## config.mk

```make
export PLATFORM = asap7
export DESIGN_NAME = prog_loader
export DESIGN_NICKNAME = d
export VERILOG_FILES = /design/src/rtl/prog_loader_pkg.sv /design/src/rtl/pin_sync.sv /design/src/rtl/prog_loader.sv
export SDC_FILE = /design/constraint.sdc
export NUM_CORES = 1
export LEC_CHECK = 0
export ABC_AREA = 1
export BUFFER_PORTS_ARGS = -buffer_cell BUFx2_ASAP7_75t_R
export CAP_MARGIN = 0
export CORE_UTILIZATION = 51
export CORNER = TC
export DETAILED_ROUTE_END_ITERATION = 16
export GPL_ROUTABILITY_DRIVEN = 0
export GPL_TIMING_DRIVEN = 0
export PLACE_DENSITY = 0.69
export SLEW_MARGIN = 5
export SYNTH_ARGS = -nofsm -noshare
export SYNTH_HDL_FRONTEND = slang
export SYNTH_HIERARCHICAL = 1
export SYNTH_MINIMUM_KEEP_SIZE = 0
export SYNTH_SLANG_ARGS = --single-unit
```

## constraint.sdc

```tcl
# times in ps, capacitances in fF
create_clock -name clk -period 380 [get_ports clk]
set_input_delay 19 -clock clk [delete_from_list [all_inputs] [get_ports clk]]
set_output_delay 19 -clock clk [all_outputs]
set_load 5 [all_outputs]
```

## src/rtl/prog_loader_pkg.sv

```systemverilog
// Shared types and defaults for the serially loaded instruction store.
// Optional readback is selected with the PROG_LOADER_READBACK_EN macro.
package prog_loader_pkg;

  typedef enum logic [1:0] {
    RUN     = 2'd0,
    LOAD    = 2'd1,
    RELEASE = 2'd2
  } state_t;

  localparam logic [7:0] NOP_INSTR = 8'h00;

  localparam int DEF_DEPTH       = 16;
  localparam int DEF_ADDR_W      = 4;
  localparam int DEF_SYNC_STAGES = 2;

endpackage

```

## src/rtl/pin_sync.sv

```systemverilog
// Multi-flop synchronizer for an asynchronous pin with an optional
// one-cycle rising-edge pulse on the synchronized value.
module pin_sync #(
  parameter int SYNC_STAGES = 2,
  parameter bit RISE_EN     = 1'b0
) (
  input  logic clk,
  input  logic rst_n,
  input  logic din,
  output logic dout,
  output logic rise
);

  logic [SYNC_STAGES-1:0] sync;

  // NOTE: sequential state uses non-blocking assignments so every flop
  // samples the pre-edge value of its neighbour, giving a true shift chain.
  always_ff @(posedge clk) begin
    if (!rst_n) sync <= '0;
    else        sync <= {sync[SYNC_STAGES-2:0], din};
  end

  assign dout = sync[SYNC_STAGES-1];

  generate
    if (RISE_EN) begin : g_rise
      logic prev;
      always_ff @(posedge clk) begin
        if (!rst_n) prev <= 1'b0;
        else        prev <= dout;
      end
      assign rise = dout & ~prev;
    end else begin : g_no_rise
      assign rise = 1'b0;
    end
  endgenerate

endmodule

```

## src/rtl/prog_loader.sv

```systemverilog
// 16 x 8 instruction store loaded over a three-pin serial link while the CPU
// is held in reset. Define PROG_LOADER_READBACK_EN to stream old words on ld_sdo.
module prog_loader
  import prog_loader_pkg::*;
#(
  parameter int DEPTH       = DEF_DEPTH,
  parameter int ADDR_W      = DEF_ADDR_W,
  parameter int SYNC_STAGES = DEF_SYNC_STAGES
) (
  input  logic              clk,
  input  logic              rst_n,
  input  logic              ld_en,
  input  logic              ld_sclk,
  input  logic              ld_sdata,
  input  logic [ADDR_W-1:0] address,
  output logic [7:0]        instr,
  output logic              cpu_n_reset,
  output logic              ld_full,
  output logic              ld_sdo
);

  logic en_s, sclk_s, data_s, sclk_rise;
  logic unused_en_rise, unused_data_rise, unused_sclk_s;

  pin_sync #(.SYNC_STAGES(SYNC_STAGES), .RISE_EN(1'b0)) u_sync_en (
    .clk(clk), .rst_n(rst_n), .din(ld_en), .dout(en_s), .rise(unused_en_rise)
  );
  pin_sync #(.SYNC_STAGES(SYNC_STAGES), .RISE_EN(1'b1)) u_sync_sclk (
    .clk(clk), .rst_n(rst_n), .din(ld_sclk), .dout(sclk_s), .rise(sclk_rise)
  );
  pin_sync #(.SYNC_STAGES(SYNC_STAGES), .RISE_EN(1'b0)) u_sync_data (
    .clk(clk), .rst_n(rst_n), .din(ld_sdata), .dout(data_s), .rise(unused_data_rise)
  );
  assign unused_sclk_s = sclk_s;

  state_t              state;
  logic [7:0]          mem [DEPTH];
  logic [ADDR_W-1:0]   wr_ptr;
  logic [2:0]          bit_cnt;
  logic [6:0]          shift;
  logic                shift_en, wr_fire;

  // A bit is accepted only while LOAD is still requested; exit takes priority.
  assign shift_en = (state == LOAD) && en_s && sclk_rise;
  assign wr_fire  = shift_en && (bit_cnt == 3'd7);

  // NOTE: the store is built from resettable flops rather than a RAM so that
  // a reset mid-load always leaves a known all-NOP program behind.
  always_ff @(posedge clk) begin
    if (!rst_n) begin
      for (int i = 0; i < DEPTH; i++) mem[i] <= NOP_INSTR;
    end else if (wr_fire) begin
      mem[wr_ptr] <= {shift, data_s};
    end
  end

  always_ff @(posedge clk) begin
    if (!rst_n) begin
      state       <= RUN;
      cpu_n_reset <= 1'b1;
      wr_ptr      <= '0;
      bit_cnt     <= '0;
      shift       <= '0;
      ld_full     <= 1'b0;
    end else begin
      case (state)
        RUN: begin
          if (en_s) begin
            state       <= LOAD;
            cpu_n_reset <= 1'b0;
            wr_ptr      <= '0;
            bit_cnt     <= '0;
            ld_full     <= 1'b0;
          end
        end
        LOAD: begin
          if (!en_s) begin
            state   <= RELEASE;
            bit_cnt <= '0;
          end else if (shift_en) begin
            shift   <= {shift[5:0], data_s};
            bit_cnt <= bit_cnt + 3'd1;
            if (wr_fire) begin
              wr_ptr <= wr_ptr + ADDR_W'(1);
              if (wr_ptr == ADDR_W'(DEPTH - 1)) ld_full <= 1'b1;
            end
          end
        end
        RELEASE: begin
          state       <= RUN;
          cpu_n_reset <= 1'b1;
        end
        default: begin
          state       <= RUN;
          cpu_n_reset <= 1'b1;
        end
      endcase
    end
  end

  assign instr = (state == RUN) ? mem[address] : NOP_INSTR;

`ifdef PROG_LOADER_READBACK_EN
  logic [7:0] tx_shift;

  // Preload the outgoing word between bytes so it leads the incoming one.
  always_ff @(posedge clk) begin
    if (!rst_n) begin
      tx_shift <= '0;
    end else if (state == LOAD) begin
      if (sclk_rise)           tx_shift <= {tx_shift[6:0], 1'b0};
      else if (bit_cnt == 3'd0) tx_shift <= mem[wr_ptr];
    end
  end

  assign ld_sdo = tx_shift[7];
`else
  assign ld_sdo = 1'b0;
`endif

endmodule

```

==> results by group, run 1 <==
Outcome
  • Run status: completed

Synth
  • Syn Area/Cell: 0.1414 um2
  • Mapped Area: roughly 120 um2
  • Mapped Cells: 865
  • Yosys warnings: 35

Timing
  • RSZ-0062 raised after global routing: no
  • Slew headroom: 0.6263
  • Slew Limit Fails: 0
  • Final period util: 0.9064
  • Max frequency: 2903 MHz
  • Worst Tran Pin Value: 119.6 ps
  • Final setup margin: around 36 ps
  • Setup_tns: 0 ps
  • Final hold viol count: 0
  • Clk_skew: 6.378 ps
  • Final setup violation count: 0
  • Fin crit period: 344.4 ps

Clock tree
  • Clk pin slew, worst setup/hold paths: 19 ps
  • CTS Buf Count: 17
  • CTS tree: done
  • Root buffer cell: BUFx4
  • Clk sinks: 153
  • Cts repair resizes: 0
  • Bufs on Longest Clock Path: 2
  • Post-CTS setup repair buffer count: 0
  • Worst-Skew Late Latency: 87 ps
  • H-tree levels: 4

Worst setup path
  • Setup crit start kind: flip-flop
  • Critical path class: flip-flop to primary output
  • CP Max Fanout: 8
  • Crit path required time: 361 ps
  • Flop2flop setup slack: 75 ps
  • Arrival time of the worst setup path: roughly 330 ps
  • Crit path capture type: primary output

Drt
  • Vias: 7944
  • Drt drc: 0
  • Avg WL per Cell: about 2.6 um
  • Routed wire length: 2741 um
  • Post-route ant nets: 0
  • DR vias/cell: 7.653
  • TritonRoute pass-1 iters: 4
  • Starting DRT DRC Count: between 100 and 150

Floorplanning
  • Core ar.: approximately 240 um2
  • Initial core utilization: 0.5146
  • Die ar.: 305.8 um2
  • # rows: 57
  • Die Wd: 17.49 um
  • Die Y: 17.49 um
  • # IOs: 20

Power
  • Comb power frac: 0.096
  • P_leak: roughly 120 nW
  • Clock network fraction of design power: 0.451
  • Worst VDD drop: between 3000 and 4000 uV
  • Internal cell power: 0.7761 mW
  • Sequential power share: 0.453
  • Switching share of power: 0.2687
  • Pwr/cell area: 7927 nW/um2
  • Net Sw Power: 0.2852 mW

GRT
  • First-pass GRT wire length: 4053 um
  • Largest net degree at the start of global routing: 17
  • Vias in the first global route: 6959
  • Total Routing Usage GR: 0.1108
  • Global route overflow: 0

Placement
  • I/O Buffers: 15
  • DP Area: 126.6 um2
  • Dpl hpwl: 2026 um
  • Dpl ws: 77.14 ps

Final layout
  • Share of cells above drive strength 1: 0.2543
  • Final instance area: 133.9 um2
  • Nets: 920
  • Area grow syn2layout: 9.464%
  • Antenna Diode Count: 0

Hold path
  • Hold Path Class: input pin to flip-flop

Flow run
  • Max_cap viols: 0
==> layout by cell type, fill, tap and decap left out, types with 8 or more instances in the layout <==
cell,n
BUFx12f,9
OAI22x1,8
NAND2x1,73
AO21x1,51
AO31x2,12
NOR2x2,13
OAI21x1,143
DFFHQNx1,153
INVx1,68
AND2x2,30
OA21x2,39
NAND3x1,96
BUFx2,78
BUFx10,19
AOI21x1,75
==> per-layer routing <==
layer / wire [um] / global-route usage
M2: 1089 / 0.2684
M3: 1391 / 0.2268
M4: 227 / 0.02370
M5: 34 / 0.01800
M6: 0 / 0
M7: 0 / 0
==> timing repair <==
action / 4_1_cts / 5_1_grt
setup endpoints to repair: 0 / 0
hold endpoints to repair: 10 / 2
hold buffers: 12 / 2
==> final timing paths <==
kind,startpoint,to,cells past startpoint
max,state[0],instr[3],4
min,rst_n,shift[3],4
max reg2reg,state[0],mem[4][0],8
min reg2reg,mem[8][4],mem[8][4],1
==> sequential cells by signal (all words and copies together) (netlist names) <==
register,count
u_sync_sclk/sync,2
cpu_n_reset,1
ld_full,1
wr_ptr,4
bit_cnt,3
mem,128
u_sync_sclk/g_rise.prev,1
u_sync_en/sync,2
shift,7
u_sync_data/sync,2
state,2
==> worst max-delay path: stages (launching register included) <==
cell      delay [ps]
DFFHQNx1          71
AND2x2            41
INVx1             57
AOI21x1           29
BUFx2             35
==> power groups by stage <==
| stage | registers (mW) | logic, mW | clock network, mW |
|---|---|---|---|
| floorplan | 0.497 | 0.0807 | 0 |
| global placement | 0.498 | 0.0991 | 0 |
| detailed placement | 0.498 | 0.0994 | 0 |
| CTS | 0.481 | 0.101 | 0.480 |
| global route | 0.480 | 0.106 | 0.494 |
| finish | 0.480 | 0.102 | 0.479 |
==> through the flow <==
stage                     power (mW)  utilization  cells  hold slack (ps)
after floorplan               0.5781            -    863            19.50
after global placement        0.5966       0.5328    992            41.08
after detailed placement      0.5969       0.5328    992            41.37
after CTS                      1.062       0.5627   1036           0.5085
after global routing           1.080       0.5633   1038           0.4283
final                          1.061       0.5633   1038            2.752
==> layout make-up <==
class / count / area [um2]
inverter: 73 / 3.295
sequential: 153 / 44.61
multi-input combinational: 568 / 67.37
timing repair buffer: 29 / 2.114
fill: 1243 / 103.8
buffer: 68 / 6.896
clock inverter: 11 / 1.808
clock buffer: 21 / 4.418
tap: 114 / 3.324
tie: 1 / 0.04374
Note: power is estimated with default switching activity, not from simulation.
==> inputs of run 2 (changes only) <==
--- a/config.mk
+++ b/config.mk
@@ -8,12 +8,16 @@
 export ABC_AREA = 1
 export BUFFER_PORTS_ARGS = -buffer_cell BUFx2_ASAP7_75t_R
 export CAP_MARGIN = 0
+export CELL_PAD_IN_SITES_DETAIL_PLACEMENT = 1
+export CELL_PAD_IN_SITES_GLOBAL_PLACEMENT = 1
+export CORE_MARGIN = 0.5
 export CORE_UTILIZATION = 51
 export CORNER = TC
 export DETAILED_ROUTE_END_ITERATION = 16
 export GPL_ROUTABILITY_DRIVEN = 0
 export GPL_TIMING_DRIVEN = 0
-export PLACE_DENSITY = 0.69
+export PLACE_DENSITY_LB_ADDON = 0.1
+export SKIP_LAST_GASP = 1
 export SLEW_MARGIN = 5
 export SYNTH_ARGS = -nofsm -noshare
 export SYNTH_HDL_FRONTEND = slang
==> run 2 against run 1 <==
Compared with the run above:
- total power fell by 0.60%
- sequential power hardly changed
- maximum frequency rose by 2.1%
- register-to-register slack got worse by 5 ps
- final area down 0.55%
- critical path type unchanged
- largest cell class unchanged
- largest power group unchanged
- highest routed layer unchanged
==> results by group, run 2 (synthesis gave the netlist of run 1 again) <==
Worst setup path
  • Critical path class: flip-flop to primary output
  • Setup crit start kind: flip-flop
  • Crit path required time: around 360 ps
  • Worst Setup SP: state[1]
  • Crit path cell chain: AND2x2 > INVx1 > AOI21x1 > BUFx2
  • Reg-to-Reg Start: state[1]
  • Crit path capture type: primary output
  • Worst path top cell family by delay: buffers and inverters
  • CP Max Fanout: 8
  • Arrival time of the worst setup path: 318 ps
  • Number of buffers and inverters on the critical path: 2
  • Crit-path max cell delay: 70 ps
  • CP max-delay cell: DFFHQNx1

Timing
  • Final setup margin: around 43 ps
  • Final period util: 0.8877
  • Max frequency: between 2000 and 3000 MHz
  • Slew headroom: 0.6366
  • Final hold viol count: 0
  • Final setup violation count: 0
  • RSZ-0062 raised after global routing: no
  • Setup_tns: 0 ps
  • Clk_skew: 6.122 ps
  • Fin crit period: 337.3 ps
  • Slew Limit Fails: 0
  • Worst Tran Pin Value: 116.3 ps

Floorplanning
  • # rows: 57
  • Core ar.: 237.7 um2
  • # IOs: 20
  • Initial core utilization: 0.5146
  • Die Wd: 16.49 um
  • Die Y: around 16 um
  • Die ar.: 271.8 um2

Power
  • Sequential power share: 0.457
  • Total design power: 1.055 mW
  • Net Sw Power: 0.2630 mW
  • P_leak: 117.0 nW
  • Clock network fraction of design power: 0.445
  • Switching share of power: 0.2493
  • Pwr/cell area: 7924 nW/um2
  • Comb power frac: 0.098
  • Internal cell power: 0.7918 mW
  • Worst VDD drop: 3143 uV

Clock tree
  • Worst-Skew Late Latency: 85 ps
  • Root buffer cell: BUFx4
  • Clk sinks: ~150
  • Clk pin slew, worst setup/hold paths: 16 ps
  • H-tree levels: 4
  • CTS Buf Count: 17
  • CTS tree: done
  • Bufs on Longest Clock Path: 2
  • Post-CTS setup repair buffer count: 0

Final layout
  • Final instance area: approximately 130 um2
  • Antenna Diode Count: 0
  • Most frequent cells in the layout: 153 x DFFHQNx1, 143 x OAI21x1, 96 x NAND3x1
  • Max FFs per register: 128
  • Area grow syn2layout: 8.857%
  • Nets: ~900
  • Commonest non-fill, non-tap cell in the layout: DFFHQNx1
  • Fillers: 1559
  • Multi-input gate area: 67.37 um2
  • Fin cells: 1033
  • Largest Register: mem
  • Largest regs: mem (128), shift (7), wr_ptr (4)
  • Share of cells above drive strength 1: 0.2503
  • Register Area: 44.61 um2

Drt
  • Routed wire length: 2979 um
  • Drt drc: 0
  • DR vias/cell: between 7 and 8
  • Vias: 8078
  • TritonRoute pass-1 iters: 2
  • Starting DRT DRC Count: 73
  • Avg WL per Cell: 2.884 um
  • Post-route ant nets: 0

Placement
  • Placed Cells: 992
  • Dpl hpwl: ~2300 um
  • Dpl ws: 72.51 ps
  • DP Area: 126.6 um2
  • I/O Buffers: 15

Hold path
  • Hold Path Class: input pin to flip-flop
  • Hold Path Origin: ld_en

GRT
  • First-pass GRT wire length: 4427 um
  • Total Routing Usage GR: 0.1387
  • Vias in the first global route: 7652
  • Largest net degree at the start of global routing: 17
  • Global route overflow: 0

Flow run
  • Max_cap viols: 0

Outcome
  • Run status: completed
[run 2: final timing paths]
kind                            end  slack, ps  depth (start not counted)
hold reg to reg           mem[2][7]         51                          1
setup reg to reg          mem[3][5]         70                          7
hold / removal    u_sync_en/sync[0]          4                          5
setup / recovery           instr[5]         43                          4
[run 2: what timing repair did]
action | in CTS | in global routing
endpoints found under the hold margin | 10 | 0
resized for setup | 0 | 0
hold buffers | 11 | 0
endpoints found under the setup margin | 0 | 0
[run 2: through the flow]
step                        util  hold WS [ps]
after global placement    0.5328         40.95
after floorplan                -         19.50
after detailed placement  0.5328         41.44
after global routing      0.5602        0.2107
final                     0.5602         3.910
after CTS                 0.5602        0.9597
[run 2: power groups by stage]
stage          logic [mW]  clock network, mW  registers (mW)
2_1_floorplan      0.0807                  0           0.497
3_3_place_gp       0.0994                  0           0.498
3_5_place_dp        0.101                  0           0.498
4_1_cts             0.103              0.471           0.482
5_1_grt             0.107              0.485           0.481
6_report            0.103              0.470           0.482
[run 2: worst min-delay path, cell delays in order]
cell and delay [ps]:
BUFx2 15, BUFx2 17, BUFx2 18, AND2x4 18, BUFx2 17
[run 2: area by class of cell]
class,count,area share
buffer,68,0.05180
clock buffer,24,0.03690
clock inverter,6,0.005913
inverter,73,0.02475
multi-input combinational,568,0.5060
sequential,153,0.3351
tap,114,0.02497
tie,1,0.0003285
timing repair buffer,26,0.01424
[run 2: routing by layer]
layer  share of wire  wire, um  GRT usage
M2              0.39      1154     0.3143
M3              0.54      1608     0.3114
M4             0.064       192    0.02282
M5            0.0077        23    0.01752
M6                 0         0          0
M7                 0         0          0
==> inputs of run 3 (changes only) <==
--- a/config.mk
+++ b/config.mk
@@ -21,6 +21,4 @@
 export SLEW_MARGIN = 5
 export SYNTH_ARGS = -nofsm -noshare
 export SYNTH_HDL_FRONTEND = slang
-export SYNTH_HIERARCHICAL = 1
-export SYNTH_MINIMUM_KEEP_SIZE = 0
 export SYNTH_SLANG_ARGS = --single-unit
==> run 3 against run 2 <==
Compared with the run above:
- die area down 4.9%
- clock-buffer cell count stayed put
- sequential share of layout area grew 1.4 points
- first-iteration DRC count increased by 23%
- register-to-register slack about the same
- clock skew up 1.3 ps
- area after synthesis shrank 5.2%
- routed wire length down 1.4%
==> results by group, run 3 <==
Outcome
  • Run status: completed

Timing
  • Worst Tran Pin Value: 173.7 ps
  • Final hold viol count: 0
  • Hold_ws: 9.168 ps
  • Final period util: 0.8387
  • Clk_skew: 7.391 ps
  • RSZ-0062 raised after global routing: no
  • Setup_tns: 0 ps
  • Fin crit period: 318.7 ps
  • Slew Limit Fails: 0
  • Slew headroom: 0.4573
  • Max frequency: about 3100 MHz
  • Final setup violation count: 0
  • Final setup margin: 61.29 ps

Synth
  • Sequential area share after synthesis: 0.3847
  • Compound-cell area share of the yosys netlist: 0.3098
  • Synth top area share: 0.3847
  • Most common cell in the netlist: DFFHQNx1
  • Synth cell types: 27
  • #FFs+latches synth: 153
  • Dominant cell type by area after synthesis: DFFHQNx1
  • XOR/XNOR share of the synthesized area: 0
  • Main combinational cell family by area after synthesis: compound AO/OA/AOI/OAI gates
  • Syn Area/Cell: 0.1318 um2
  • Mapped Cells: 880
  • Simple-Gate Fraction of Synth Area: 0.2257
  • Mapped Area: 116.0 um2
  • Leading post-synthesis cells by cell area: DFFHQNx1 38%, OAI21x1 14%, AO21x1 9.8%
  • Synth cell count leaders: 153 x DFFHQNx1, 140 x OAI21x1, 130 x AO21x1, 89 x INVx1, 76 x NAND2x1
  • Asr flop ratio synth: 0
  • Adder-Cell Fraction of Synth Area: 0
  • Yosys warnings: 1
  • Syn_nets: 889
  • Dominant synthesized flop cell: DFFHQNx1

Floorplanning
  • # rows: 55
  • Die ar.: 258.5 um2
  • # IOs: 20
  • Initial core utilization: 0.5202
  • Die Y: 16.08 um
  • Die Wd: approximately 16 um
  • Core ar.: 222.9 um2

Worst setup path
  • Arrival time of the worst setup path: 300 ps
  • Worst r2r dst: mem[4][0]
  • Flop2flop setup slack: 70 ps
  • Crit path required time: 361 ps
  • R2R depth: 7
  • Crit path capture type: primary output
  • Critical path class: flip-flop to primary output
  • Reg-to-Reg Start: state[1]
  • Setup crit start kind: flip-flop
  • CP Max Fanout: 8

Final layout
  • Final Util: 0.5728
  • Commonest non-fill, non-tap cell in the layout: DFFHQNx1
  • Nets: ~940
  • Max FFs per register: 128
  • Most frequent cells in the layout: 153 x DFFHQNx1, 140 x OAI21x1, 130 x AO21x1
  • Share of cells above drive strength 1: 0.2274
  • Largest regs: mem (128), shift (7), wr_ptr (4)
  • Fillers: 1514
  • Largest Register: mem
  • Area grow syn2layout: 10.11%
  • Antenna Diode Count: 0

Hold path
  • Hold Path Cell Cnt: 5
  • Hold Path Origin: rst_n
  • Hold Path Class: input pin to flip-flop
  • Hold Path End: mem[9][3]

Placement
  • Dpl ws: 76.88 ps
  • Dpl hpwl: 2174 um
  • I/O Buffers: 17

Clock tree
  • Bufs on Longest Clock Path: 2
  • Worst-Skew Late Latency: 88 ps
  • Hold_buf cts: 12
  • CTS tree: done
  • H-tree levels: 4
  • Clk sinks: 153
  • Root buffer cell: BUFx4
  • CTS Buf Count: 17
  • Clk pin slew, worst setup/hold paths: 19 ps
  • Post-CTS setup repair buffer count: 0
  • Cts repair resizes: 0

Drt
  • TritonRoute pass-1 iters: 4
  • Routed wire length: just under 3000 um
  • Starting DRT DRC Count: 90
  • DR vias/cell: 7.578
  • Drt drc: 0
  • Vias: about 8000
  • Post-route ant nets: 0
  • Avg WL per Cell: 2.794 um

GRT
  • Vias in the first global route: around 7400
  • Global route overflow: 0
  • First-pass GRT wire length: 4349 um
  • Largest net degree at the start of global routing: 17
  • Total Routing Usage GR: 0.1404

Power
  • P_leak: approximately 110 nW
  • Worst VDD drop: 3113 uV
  • Pwr/cell area: approximately 8600 nW/um2

Flow run
  • Max_cap viols: 0
## run 3: cells by family after synthesis
| family | count (synthesis) |
|---|---|
| AND/OR/NAND/NOR | 222 |
| buffers and inverters | 158 |
| AO/OA/AOI/OAI | 346 |
| flip-flops | 153 |
| other | 1 |
## run 3: layout make-up
cell class / instances / area (um2) / share of cell area
multi-input cells: 568 / 62.10 / 0.4863
flip-flops and latches: 153 / 44.61 / 0.3494
clock buffers: 24 / 5.424 / 0.04248
plain buffers: 61 / 4.797 / 0.03757
inverters: 97 / 4.418 / 0.03460
well taps: 110 / 3.208 / 0.02512
repair buffers: 29 / 2.114 / 0.01656
clock inverters: 8 / 0.9769 / 0.007650
tie cells: 1 / 0.04374 / 0.0003425
## run 3: layer usage
layer	up-vias	GRT usage	wire length [um]
M7	-	0	0
M2	4527	0.3339	1172
M1	3016	-	-
M4	33	0.02489	204
M5	0	0.02374	38
M6	0	0	0
M3	389	0.2964	1521
## run 3: where the power goes
group | total (mW) | internal (mW) | switching [mW]
clock network | 0.518 | 0.312 | 0.206
logic | 0.0955 | 0.0353 | 0.0601
registers | 0.480 | 0.478 | 0.00121
## run 3: how the worst max path moves through the flow
| stage | from | end | depth (start not counted) |
|---|---|---|---|
| after floorplan | state[1] | mem[13][0] | 8 |
| after detailed placement | state[1] | mem[4][2] | 7 |
| after CTS | state[0] | instr[6] | 4 |
| after global routing | state[0] | instr[6] | 4 |
| final | state[0] | instr[7] | 4 |
| after global placement | state[1] | mem[12][7] | 7 |
## run 3: metrics by stage
stage | cell area, um2 | instances | power, mW
6_report | 127.7 | 1051 | 1.093
5_1_grt | 127.7 | 1051 | 1.113
4_1_cts | 127.7 | 1051 | 1.095
3_5_place_dp | 120.4 | 1007 | 0.5894
3_3_place_gp | 120.4 | 1007 | 0.5886
2_1_floorplan | 116.0 | 880 | 0.5703
## run 3: worst max-delay path, cell delays in order, from the launching register on
cell and delay (ps):
DFFHQNx1 50, BUFx3 29, NAND2x1 59, AOI21x1 30, BUFx2 36
